**config.mk**
```make
export PLATFORM = ihp-sg13g2
export DESIGN_NAME = pp_frame_check
export DESIGN_NICKNAME = d
export VERILOG_FILES = /design/src/rtl/pp_frame_check.sv
export SDC_FILE = /design/constraint.sdc
export NUM_CORES = 1
export LEC_CHECK = 0
export ABC_AREA = 1
export BUFFER_PORTS_ARGS = -buffer_cell sg13g2_buf_4
export CORE_UTILIZATION = 37
export CTS_CLUSTER_DIAMETER = 120
export DETAILED_ROUTE_END_ITERATION = 16
export SYNTH_ARGS = -nofsm -noshare
export SYNTH_HDL_FRONTEND = slang
export SYNTH_SLANG_ARGS = --single-unit
```
**constraint.sdc**
```tcl
create_clock -name clk -period 2.9 [get_ports clk]
set_clock_uncertainty 0.15 [all_clocks]
set_input_delay 0.29 -clock clk [delete_from_list [all_inputs] [get_ports clk]]
set_output_delay 0.29 -clock clk [all_outputs]
set_load 0.01 [all_outputs]
```
**src/rtl/pp_frame_check.sv**
```systemverilog
// Frame checker: collects FRAME_LEN bytes, then presents their sum, XOR and
// maximum until the consumer takes them. While a result waits, upstream is backpressured.
module pp_frame_check #(
  parameter int unsigned FRAME_LEN = 64
) (
  input  logic        clk,
  input  logic        rst_n,
  input  logic        in_valid,
  input  logic [7:0]  in_data,
  output logic        busy,
  output logic        res_valid,
  input  logic        res_ready,
  output logic [15:0] res_sum,
  output logic [7:0]  res_xor,
  output logic [7:0]  res_max,
  output logic [7:0]  frame_cnt,
  input  logic        err_clr,
  output logic        err_overrun
);

  typedef enum logic [1:0] {IDLE, COLLECT, HOLD} state_t;

  localparam logic [7:0] LEN8 = 8'(FRAME_LEN);

  function automatic logic [7:0] byte_max(input logic [7:0] a, input logic [7:0] b);
    return (a > b) ? a : b;
  endfunction

  state_t      state_q, state_d;
  logic [7:0]  cnt_q, cnt_d;
  logic [15:0] sum_q, sum_d;
  logic [7:0]  xor_q, xor_d;
  logic [7:0]  max_q, max_d;
  logic [15:0] res_sum_q, res_sum_d;
  logic [7:0]  res_xor_q, res_xor_d;
  logic [7:0]  res_max_q, res_max_d;
  logic [7:0]  frame_cnt_q, frame_cnt_d;
  logic        res_valid_q, res_valid_d;
  logic        busy_q, busy_d;
  logic        err_q, err_d;

  logic [15:0] sum_nx;
  logic [7:0]  xor_nx, max_nx, cnt_nx;

  assign sum_nx = sum_q + {8'd0, in_data};
  assign xor_nx = xor_q ^ in_data;
  assign max_nx = byte_max(in_data, max_q);
  assign cnt_nx = cnt_q + 8'd1;

  always_comb begin
    state_d     = state_q;
    cnt_d       = cnt_q;
    sum_d       = sum_q;
    xor_d       = xor_q;
    max_d       = max_q;
    res_sum_d   = res_sum_q;
    res_xor_d   = res_xor_q;
    res_max_d   = res_max_q;
    frame_cnt_d = frame_cnt_q;
    err_d       = err_q;

    case (state_q)
      IDLE: begin
        if (in_valid) begin
          sum_d   = {8'd0, in_data};
          xor_d   = in_data;
          max_d   = in_data;
          cnt_d   = 8'd1;
          state_d = COLLECT;
        end
      end
      COLLECT: begin
        if (in_valid) begin
          sum_d = sum_nx;
          xor_d = xor_nx;
          max_d = max_nx;
          cnt_d = cnt_nx;
          if (cnt_nx == LEN8) begin
            res_sum_d   = sum_nx;
            res_xor_d   = xor_nx;
            res_max_d   = max_nx;
            frame_cnt_d = frame_cnt_q + 8'd1;
            cnt_d       = 8'd0;
            state_d     = HOLD;
          end
        end
      end
      HOLD: begin
        // A byte arriving on the handshake cycle opens the next frame.
        if (res_ready) begin
          if (in_valid) begin
            sum_d   = {8'd0, in_data};
            xor_d   = in_data;
            max_d   = in_data;
            cnt_d   = 8'd1;
            state_d = COLLECT;
          end else begin
            state_d = IDLE;
          end
        end
      end
      default: state_d = IDLE;
    endcase

    if (state_q == HOLD && in_valid && !res_ready) begin
      err_d = 1'b1;
    end else if (err_clr) begin
      err_d = 1'b0;
    end

    busy_d      = (state_d == HOLD);
    res_valid_d = (state_d == HOLD);
  end

  always_ff @(posedge clk or negedge rst_n) begin
    if (!rst_n) begin
      state_q     <= IDLE;
      cnt_q       <= '0;
      sum_q       <= '0;
      xor_q       <= '0;
      max_q       <= '0;
      res_sum_q   <= '0;
      res_xor_q   <= '0;
      res_max_q   <= '0;
      frame_cnt_q <= '0;
      res_valid_q <= 1'b0;
      busy_q      <= 1'b0;
      err_q       <= 1'b0;
    end else begin
      state_q     <= state_d;
      cnt_q       <= cnt_d;
      sum_q       <= sum_d;
      xor_q       <= xor_d;
      max_q       <= max_d;
      res_sum_q   <= res_sum_d;
      res_xor_q   <= res_xor_d;
      res_max_q   <= res_max_d;
      frame_cnt_q <= frame_cnt_d;
      res_valid_q <= res_valid_d;
      busy_q      <= busy_d;
      err_q       <= err_d;
    end
  end

  assign busy        = busy_q;
  assign res_valid   = res_valid_q;
  assign res_sum     = res_sum_q;
  assign res_xor     = res_xor_q;
  assign res_max     = res_max_q;
  assign frame_cnt   = frame_cnt_q;
  assign err_overrun = err_q;

endmodule

```
### Word-level counts from Yosys, hierarchy flattened

Cells that the tools add are included.

* add/subtract/negate cells: 3
* $mul: 0
* div/mod/pow operators: 0
* order comparisons: 1
* eq/ne operators: 6
* shifts and indexed selects: 0
* muxes and demuxes: 26
* bitwise operators: 1
* reduce and logical (&&, ||, !) cells: 8

Operators by type and width (number)
* $mux W8: 11
* $pmux W8 S3: 3
* $mux W16: 3
* $pmux W16 S3: 1
* $add A16 B8 Y16: 1
* $add A8 B1 Y8 const B: 2
* $eq A8 B7 Y1 const B: 1
* $gt A8 B8 Y1: 1
* $mux W2: 4
* $xor A8 B8 Y8: 1
* $pmux W2 S3: 1
* $reduce_and A3 Y1: 2
* $eq A2 B2 Y1 const B: 2
* $ne A2 B2 Y1 const B: 2
* $mux W1: 3
* $reduce_bool A3 Y1: 1
* $eq A2 B1 Y1 const B: 1
* $logic_and A1 B1 Y1: 2
* $logic_not A2 Y1: 1
* $reduce_bool A2 Y1: 1
* $logic_not A1 Y1: 1

* register bits: 84
* bits in latches: 0
* RAM bits: 0
* bits in read-only memories: 0
* input port bits: 13
* output and inout bits: 43
* logic and storage cells: 56
* memories: 0

### Longest topological paths before layout

Gate-level depths: netlist (run 1).

* word-level depth: 6
* depth in mapped cells: 17
* gate-level depth less buffers: 17

### Worst setup path after synthesis (run 1)

Ideal clock, no wire load.

* path type: input-to-reg
* start: in in_data[0]
* end: reg sum_q[14]
* setup time: 0.128 ns
* data arrival time: 1.542 ns
* required time: 2.622 ns
* slack: 1.079 ns
* stages on the path: 15
* buffers on the path: 0
* cell sequence: nand2_2 o21ai_1 nand2_1 nand2_2 nand2_2 nand2_2 nand3_1 nand2_1 nand3_1 nand2_2 nand4_1 nor3_2 nand2_1 xor2_1 o21ai_1

* word-level cells in the longest chain between the ends: 3

RTL lines
* start: declaration: line 9 `input logic [7:0] in_data,`
* $add A16 B8 Y16: line 45 `assign sum_nx = sum_q + {8'd0, in_data};`
* $mux W16: line 73 `if (in_valid) begin`
* $pmux W16 S3: line 62 `case (state_q)`
* end signal: assignment: line 132 `sum_q <= sum_d;`
* end: declaration: line 31 `logic [15:0] sum_q, sum_d;`

Every way passes these cells. The select of a mux whose other input is x is not followed.
A chain may end at the register's enable or synchronous reset.

### Worst setup path after layout (run 1)

* start: reg cnt_q[0]
* end: reg frame_cnt_q[7], in the netlist frame_cnt[7]

* word-level cells in the longest chain between the ends: 3

RTL lines
* start: declaration: line 30 `logic [7:0] cnt_q, cnt_d;`
* start signal: assignment: line 131 `cnt_q <= cnt_d;`
* $add A8 B1 Y8: line 48 `assign cnt_nx = cnt_q + 8'd1;`
* $eq A8 B7 Y1: line 78 `if (cnt_nx == LEN8) begin`
* $reduce_and A3 Y1 (no source line)
* end signal: assignment: line 138 `frame_cnt_q <= frame_cnt_d;`
* end: declaration: line 37 `logic [7:0] frame_cnt_q, frame_cnt_d;`

Every way passes these cells.

==> results of run 1 <==
==> cell type report <==
class / count / area, um2 / area share [%]
flip-flops and latches: 83 / 4070 / 45.3
multi-input cells: 298 / 2760 / 30.8
repair buffers: 89 / 1060 / 11.9
clock buffers: 17 / 749 / 8.36
inverters: 47 / 256 / 2.85
clock inverters: 13 / 70.8 / 0.789
==> cells in the mapped netlist (all sizes together), types with 3 or more instances <==
cell	n	area share, %
nor2b	5	0.73
xnor2	17	3.4
a21oi	28	3.5
nand2b	7	0.88
o21ai	65	8.2
nand3b	4	0.71
buf	14	1.4
dfrbpq	83	57
nand3	15	1.9
inv	47	3.6
nand2	90	9.4
nand4	4	0.61
a22oi	3	0.45
nor2	36	3.7
xor2	15	3.0
==> kinds of logic after synthesis <==
group	after synthesis	synth area share, %
AO/OA/AOI/OAI	100	13.0
XOR/XNOR	32	6.46
buffers and inverters	61	4.97
flip-flops	83	56.6
multiplexers	2	0.505
AND/OR/NAND/NOR	164	18.5
==> repair_timing <==
item | CTS | global route
resized for setup | 0 | 0
hold buffers | 1 | 1
hold endpoints to repair | 1 | 1
==> worst paths after layout <==
kind                                endpoint  slack (ns)  depth (start not counted)
worst max-delay path            frame_cnt[7]        0.81                         16
worst min-delay path                cnt_q[1]        0.04                          1
worst max register to register  frame_cnt[7]        0.81                         16
worst min register to register          busy        0.13                          1
max in group asynchronous          sum_q[11]        1.80                          4
min in group clk                 err_overrun        0.07                          4
==> routing by layer <==
layer / wire, um / GRT usage, % / vias to the layer above
Metal1: - / - / 1712
Metal2: 7480 / 16.7 / 1474
Metal3: 5440 / 9.04 / 57
Metal4: 355 / 0 / 0
Metal5: 0 / 0 / -
==> state kept, by name (all words and copies together), names as in the netlist <==
| name | flops |
|---|---|
| res_sum | 16 |
| sum_q | 16 |
| cnt_q | 8 |
| frame_cnt | 8 |
| max_q | 8 |
| res_max | 8 |
| res_xor | 8 |
| xor_q | 8 |
| busy | 1 |
| err_overrun | 1 |
| state_q | 1 |
==> where the power goes <==
| part | switching (mW) | internal, mW |
|---|---|---|
| sequential | 0.122 | 1.91 |
| combinational | 0.441 | 0.297 |
| clock | 0.377 | 0.839 |
| total | 0.940 | 3.05 |
==> through the flow <==
stage / setup WS (ns) / cell area (um2)
after floorplan: 1.08 / 7190
after global placement: 0.777 / 8110
after detailed placement: 0.727 / 8110
after CTS: 0.792 / 8950
after global routing: 0.509 / 8970
final: 0.810 / 8970
==> summary.md, run 1 <==
| Metric | Value |
|---|---|
| Total gr overflow | 0 |
| Finished Core Util | 47.5% |
| GRT Total Usage | 6.20% |
| WS Path Type | reg -> reg |
| CP max-delay cell | dfrbpq_1 |
| # Taps | 0 |
| Synthesized net count | 455 |
| Core ar. | 0.0189 mm2 |
| CP top delay family | simple AND/OR/NAND/NOR gates |
| CTS Sinks | 83 |
| CP Capture Type | register |
| CP Cell Sequence | nand2_1 -> nor2_1 -> inv_1 -> nor2_2 -> nand2_2 -> nor4_1 -> inv_1 -> nor2_2 -> nand2_2 -> nor2b_2 -> nand3_1 -> nor2b_1 -> nand2_1 -> nor2b_2 -> nand2_1 -> xnor2_1 |
| Final WL | 13300 um |
| Flop and latch count out of synthesis | 83 |
| Max Fclk | 0.478 GHz |
| First-pass GRT wire length | 21500 um |
| Least-Margin Pin Slew | 0.432 ns |
| Final hold violation count | 0 |
| Synth Warn # | 1 |
| Vias in the first global route | 3301 |
| Power per Cell Area | 445 mW/mm2 |
| Critical Path RT | 2.94 ns |
| Netlist Area Pre-Place | 0.00719 mm2 |
| Nets | 549 |
| Die W | 174 um |
| PortBufs | 55 |
| Root Buffer | buf_8 |
| Layout area overhead | 24.8% |
| Leak | 685 nW |
| Remaining DRCs | 0 |
| Number of max-cap violations | 0 |
| Fill count | 1081 |
| Max Slew Vio Count | 0 |
| Final GP Congestion | 0.483 |
| Peak supply drop | 6090 uV |
| CP Max Fanout | 7 |
| Status | complete, but fails checks |
| Synth cell types | 24 |
| Worst path max stage delay | 0.21 ns |
| Dpl cells | 515 |
| Largest net degree at the start of global routing | 17 |
| Failing checks | fanout limit |
| Max-fanout violation count | 1 |
| H-tree depth | 4 |
| Worst hold slack | 0.0427 ns |
| Final period util | 72.1% |
| Max-slew headroom | 82.8% |
| Arr. time, crit path | 2.13 ns |
| Avg WL per Cell | 24.3 um |
| Post-CTS setup buffer count | 0 |
| Cts bufs inserted | 17 |
| Total Power | 3.99 mW |
| Worst Hold Class | in -> async |
| Diode count | 0 |
| Setup TNS | 0 ns |
| Drt pass-1 iters | 4 |
| Seq/Total Area, Yosys | 56.6% |
| Reg-to-reg startpoint | cnt_q[0] |
| Synthesized instance count | 442 |
| Initial antenna violation count | 0 |
| CP bufs+invs | 2 |
| Number of vias per cell | 5.93 |
| Crit-path most repeated cell | nand2_1 |
| Worst skew pair latency | 0.31 ns |
| FP Rows | 36 |
| Boundary pin count | 56 |
| Post-detail-place hpwl | 10200 um |
| Die Footprint | 0.0304 mm2 |
| Clk pin slew, worst setup/hold paths | 0.03 ns |
| Clk buf depth | 2 |
| Main flop type after synthesis | dfrbpq_1 |
| RSZ-0062 raised after global routing | false |
| Via Count | 3243 |
| Endpoints failing setup | 0 |
| DRT iter0 DRCs | 164 |
| CTS tree | built |
| Final Instance Count excl. Fillers | 547 |
| Most frequent cells in the layout | nand2_1, dfrbpq_1, o21ai_1, inv_1, buf_4 |
| Post-route ant nets | 0 |
| CP startpoint kind | register |
| Minimum clock period | 2.09 ns |
| Synth Area per Inst | 16.3 um2 |
| Critical path origin | cnt_q[0] |
| Layout cell share with drive strength beyond 1 | 15.4% |
| Starting density of the core | 38.1% |
| Chip height | 174 um |
No activity file was read; power rests on OpenSTA's default activity.
==> run 2: changes to the inputs <==
--- a/config.mk
+++ b/config.mk
@@ -5,7 +5,7 @@
 export SDC_FILE = /design/constraint.sdc
 export NUM_CORES = 1
 export LEC_CHECK = 0
-export ABC_AREA = 1
+export ABC_AREA = 0
 export BUFFER_PORTS_ARGS = -buffer_cell sg13g2_buf_4
 export CORE_UTILIZATION = 37
 export CTS_CLUSTER_DIAMETER = 120
==> constraint.sdc (replaced) <==
create_clock -name clk -period 2.15 [get_ports clk]
set_clock_uncertainty 0.15 [all_clocks]
set_input_delay 0.215 -clock clk [delete_from_list [all_inputs] [get_ports clk]]
set_output_delay 0.215 -clock clk [all_outputs]
set_load 0.01 [all_outputs]
==> run 2 against run 1 <==
  * Via count up 16%
  * Register-to-register slack worse by 0.55 ns
  * Critical path type is now in -> reg
  * Sequential power up 18%
  * Highest routed layer unchanged
  * The run still ends with fanout limit unresolved
  * Largest cell class unchanged
==> summary.md, run 2 <==
| Metric | Value |
|---|---|
| Status | complete, but fails checks |
| Failing checks | fanout limit |
| Layout cell share with drive strength beyond 1 | 13.5% |
| Area contributors post-synth | dfrbpq_1, o21ai_1, xnor2_1, mux2_1, nand2_1 |
| CP Capture Type | register |
| CP Cell Sequence | dlygate4sd3_1 -> buf_4 -> xor2_1 -> nand2b_1 -> nor3_1 -> a22oi_1 -> o21ai_1 -> buf_1 -> nand4_1 -> xnor2_1 -> o21ai_1 |
| Register area | 0.00407 mm2 |
| Largest net degree at the start of global routing | 17 |
| Clk buf depth | 2 |
| Power per Cell Area | 480 mW/mm2 |
| Starting density of the core | 37.6% |
| Total gr overflow | 0 |
| Worst skew pair latency | 0.30 ns |
| Final GP Congestion | 0.476 |
| CP max-delay cell | dlygate4sd3_1 |
| Setup WS pre-CTS | 0.184 ns |
| Metal3 WL | 6860 um |
| Final period util | 94.2% |
| Synthesized net count | 509 |
| Arr. time, crit path | 2.04 ns |
| Max Slew Vio Count | 0 |
| WS Path Type | in -> reg |
| CTS Sinks | 83 |
| Yosys top cell by area | dfrbpq_1 |
| Post-route ant nets | 0 |
| Cts bufs inserted | 17 |
| CP top delay family | buffers and inverters |
| Via Count | 3762 |
| Die Footprint | 0.0339 mm2 |
| Synthesized instance count | 496 |
| Synth Area per Inst | 16.6 um2 |
| Post-detail-place hpwl | 11800 um |
| Wire length on Metal2 | 8520 um |
| Multi-input gate area in the final layout | 0.00363 mm2 |
| Fin area | 0.0100 mm2 |
| # Taps | 0 |
| Most frequent cells in the layout | dfrbpq_1, o21ai_1, buf_4, buf_1 |
| Metal4 wire len | 358 um |
| Peak supply drop | 12600 uV |
| Crit-path most repeated cell | o21ai_1 |
| Worst hold slack | 0.0195 ns |
| PortBufs | 55 |
| Synth Warn # | 1 |
| Main flop type after synthesis | dfrbpq_1 |
| Initial antenna violation count | 0 |
| Leak | 816 nW |
| CTS tree | built |
| Minimum clock period | 2.02 ns |
| Boundary pin count | 56 |
| Avg WL per Cell | 26.3 um |
| Max-fanout violation count | 1 |
| Critical Path RT | 2.17 ns |
| Die W | 184 um |
| Worst Hold Class | in -> reg |
| CP Max Fanout | 5 |
| Drt pass-1 iters | 4 |
| Final WL | 15700 um |
| Core ar. | 0.0219 mm2 |
| Diode count | 0 |
| Root Buffer | buf_8 |
| Total Power | 4.81 mW |
| Nets | 601 |
| Least-Margin Pin Slew | 0.278 ns |
| Most frequent cells after synthesis | dfrbpq_1, o21ai_1, nand2_1 |
| Worst path max stage delay | 0.35 ns |
| Finished Core Util | 45.7% |
| FP Rows | 39 |
| Endpoints failing setup | 0 |
| Clk pin slew, worst setup/hold paths | 0.03 ns |
| Seq/Total Area, Yosys | 49.3% |
| Layout area overhead | 21.5% |
| Max Fclk | 0.494 GHz |
| Fill count | 1286 |
| Setup ws final | 0.125 ns |
| Vias in the first global route | 3875 |
| Yosys top cell area share | 49.3% |
| Most frequent cell after synthesis | dfrbpq_1 |
| Chip height | 184 um |
| GRT Total Usage | 6.48% |
| Flop and latch count out of synthesis | 83 |
| Synth cell types | 33 |
| DRT iter0 DRCs | 214 |
| Dpl cell area | 0.00901 mm2 |
| Max-slew headroom | 88.9% |
| First-pass GRT wire length | 25400 um |
| Number of vias per cell | 6.28 |
| Number of max-cap violations | 0 |
| Final hold violation count | 0 |
| CP bufs+invs | 3 |
| Remaining DRCs | 0 |
| Netlist Area Pre-Place | 0.00824 mm2 |
| CP startpoint kind | input port |
| Most common cell after layout, fill and taps aside | dfrbpq_1 |
| H-tree depth | 4 |
[run 2: changes by cell type after synthesis, moves of 7 or more]
cell / delta
inv_1: -20
a22oi_1: +19
a21o_1: +9
buf_1: +17
buf_2: +8
and2_1: +11
mux2_1: +22
xnor2_1: +14
nand2_1: -43
nor3_1: +8
or4_1: +7
[run 2: logic make-up (layout without fill, tap and decap cells)]
group                     count (synthesis)  after routing  synth area share, %
and+or+nand+nor                         155            155                 17.0
xor gates and xnor gates                 41             41                 7.22
buffers and inverters                    72            175                 6.67
DFF                                      83             83                 49.3
muxes                                    24             24                 5.28
AOI/OAI and AO/OA                       121            121                 14.5
[run 2: timing repair]
action | CTS | global route
setup buffers | 0 | 2
hold endpoints to repair | 15 | 0
gates resized for setup | 0 | 0
hold buffers | 10 | 0
setup endpoints to repair | 0 | 6
[run 2: where the power goes]
part / switching (mW) / internal (mW)
clock: 0.510 / 1.13
combinational: 0.429 / 0.342
sequential: 0.109 / 2.29
total: 1.05 / 3.76
[run 2: area by class of cell]
class	count	area share [%]
Multi-Input combinational cell	341	36.2
Clock inverter	13	0.706
Clock buffer	17	7.48
Timing Repair Buffer	118	13.6
Sequential cell	83	40.6
Inverter	27	1.47
[run 2: worst paths after layout]
kind | slack, ns | end | cells past startpoint | from
max | 0.13 | res_sum[12] | 11 | in_data[5]
max in group asynchronous | 0.86 | res_max[0] | 5 | rst_n
min reg2reg | 0.13 | res_sum[10] | 2 | res_sum[10]
max reg2reg | 0.26 | res_sum[12] | 9 | sum_q[0]
min | 0.02 | sum_q[6] | 3 | in_data[6]
min in group asynchronous | 0.35 | res_sum[8] | 2 | rst_n
[run 2: per-stage QoR]
step,setup TNS [ns],cells
finish,0,599
detailed placement,0,557
global placement,0,557
CTS,0,597
floorplan,0,496
global route,-0.000756,599
[run 2: worst register-to-register path, delay by kind of cell, from the launching register on]
family | cells | stage delay [ns]
AO/OA/AOI/OAI | 6 | 0.82
buffers and inverters | 1 | 0.15
flip-flops | 1 | 0.24
XOR/XNOR | 1 | 0.15
AND/OR/NAND/NOR | 1 | 0.24
[run 2: routing by layer]
metal | share of wire, % | vias up | global-route usage (%)
Metal1 | - | 1968 | -
Metal2 | 54 | 1719 | 16.5
Metal3 | 44 | 75 | 10.1
Metal4 | 2.3 | 0 | 0
Metal5 | 0 | - | 0
==> run 3: changes to the inputs <==
--- a/config.mk
+++ b/config.mk
@@ -10,6 +10,7 @@
 export CORE_UTILIZATION = 37
 export CTS_CLUSTER_DIAMETER = 120
 export DETAILED_ROUTE_END_ITERATION = 16
+export PLACE_DENSITY = 0.62
 export SYNTH_ARGS = -nofsm -noshare
 export SYNTH_HDL_FRONTEND = slang
 export SYNTH_SLANG_ARGS = --single-unit
==> constraint.sdc (replaced) <==
create_clock -name clk -period 2.2 [get_ports clk]
set_clock_uncertainty 0.15 [all_clocks]
set_input_delay 0.22 -clock clk [delete_from_list [all_inputs] [get_ports clk]]
set_output_delay 0.22 -clock clk [all_outputs]
set_load 0.01 [all_outputs]
==> run 3 against run 2 <==
  * The run still ends with fanout limit unresolved
  * Clock power shrank 2%
  * Hold slack lost 0.0058 ns
  * Register-to-register slack gained 0.08 ns
==> summary.md, run 3 (synthesized netlist as in run 2, its figures left out) <==
| Metric | Value |
|---|---|
| Failing checks | fanout limit |
| Max-fanout violation count | 1 |
| Least-Margin Pin Slew | 0.378 ns |
| Worst hold slack | 0.0137 ns |
| Max Slew Vio Count | 0 |
| Avg WL per Cell | 25.7 um |
| Setup TNS | 0 ns |
| Die Footprint | 0.0339 mm2 |
| Cts bufs inserted | 17 |
| Clk buf depth | 2 |
| Chip height | 184 um |
| Drt pass-1 iters | 4 |
| Die W | 184 um |
| Vias in the first global route | 3880 |
| Layout area overhead | 20.9% |
| Via Count | 3745 |
| Endpoints failing setup | 0 |
| Total gr overflow | 0 |
| Diode count | 0 |
| Remaining DRCs | 0 |
| Critical Path RT | 2.22 ns |
| Largest net degree at the start of global routing | 17 |
| Total Power | 4.69 mW |
| Post-detail-place hpwl | 11900 um |
| Setup ws final | 0.202 ns |
| Final period util | 90.8% |
| PortBufs | 55 |
| Starting density of the core | 37.6% |
| Post-CTS setup buffer count | 0 |
| RSZ-0062 raised after global routing | false |
| Layout cell share with drive strength beyond 1 | 13.3% |
| Dpl cell area | 0.00901 mm2 |
| Worst skew pair latency | 0.29 ns |
| Initial antenna violation count | 0 |
| Most frequent cells in the layout | dfrbpq_1, o21ai_1, buf_4, buf_1 |
| Worst Hold Class | in -> reg |
| Top Usage Layer GRT | Metal2 |
| Arr. time, crit path | 2.02 ns |
| WS Path Type | in -> reg |
| Final WL | 15300 um |
| Boundary pin count | 56 |
| GRT Total Usage | 6.30% |
| Post-route ant nets | 0 |
| Status | complete, but fails checks |
| Most common cell after layout, fill and taps aside | dfrbpq_1 |
| Minimum clock period | 2.00 ns |
| FP Rows | 39 |
| Leak | 816 nW |
| FF-to-FF setup slack | 0.34 ns |
| CP Max Fanout | 7 |
| CP Capture Type | register |
| CTS tree | built |
| Max-slew headroom | 84.9% |
| Dpl cells | 557 |
| Metal2 Usage GRT | 15.8% |
| Peak supply drop | 22200 uV |
| Setup WS pre-CTS | 0.292 ns |
| Number of vias per cell | 6.29 |
| Final GP Congestion | 0.476 |
| Root Buffer | buf_8 |
| Max Fclk | 0.501 GHz |
| # Taps | 0 |
| CTS Sinks | 83 |
| First-pass GRT wire length | 24800 um |
| Metal4 Use GR | 0% |
| H-tree depth | 4 |
| Core ar. | 0.0219 mm2 |
| Clk pin slew, worst setup/hold paths | 0.03 ns |
| Final Instance Count excl. Fillers | 595 |
| Number of max-cap violations | 0 |
| Power per Cell Area | 471 mW/mm2 |
| Nets | 597 |
| CP startpoint kind | input port |
| Fin area | 0.00996 mm2 |
| Finished Core Util | 45.4% |
| DRT iter0 DRCs | 156 |
| Final hold violation count | 0 |
| Global Route Metal3 Usage | 9.97% |
run 3: changes by cell type in the layout (fill, tap and decap cells not counted), sizes merged:
cell and change:
dlygate4sd3 -2, buf -2
run 3: worst paths after layout:
kind | start | endpoint | depth (start not counted)
max | in_data[2] | res_max[5] | 11
min | in_data[4] | sum_q[4] | 3
max reg2reg | max_q[4] | res_max[5] | 9
min reg2reg | res_sum[10] | res_sum[10] | 2
max in group asynchronous | rst_n | max_q[3] | 4
min in group asynchronous | rst_n | sum_q[9] | 2
run 3: repair_timing:
action	CTS	global route
gates resized for setup	0	0
endpoints found under the hold margin	11	0
hold buffers	8	0
setup endpoints to repair	0	0
run 3: layout make-up:
type | count | area [um2]
clock buffers | 17 | 749
clock inverters | 13 | 70.8
fillers | 1297 | 12000
inverters | 27 | 147
multi-input cells | 341 | 3630
flip-flops and latches | 83 | 4070
repair buffers | 114 | 1300
run 3: report_power, final:
group | internal [mW] | switching (mW) | total (mW)
logic | 0.332 | 0.417 | 0.749
clock network | 1.10 | 0.494 | 1.60
registers | 2.24 | 0.103 | 2.34
total | 3.67 | 1.01 | 4.69
run 3: layer usage:
metal	vias to the layer above	wire [um]
Metal5	-	0
Metal4	0	265
Metal3	70	6670
Metal2	1707	8370
Metal1	1968	-
run 3: critical path, stage by stage:
cell	delay, ns
dlygate4sd3_1	0.36
buf_4	0.09
inv_1	0.07
a22oi_1	0.09
a22oi_1	0.20
nor4_1	0.09
or4_1	0.21
a21oi_1	0.12
buf_1	0.23
mux2_1	0.22
mux2_1	0.12
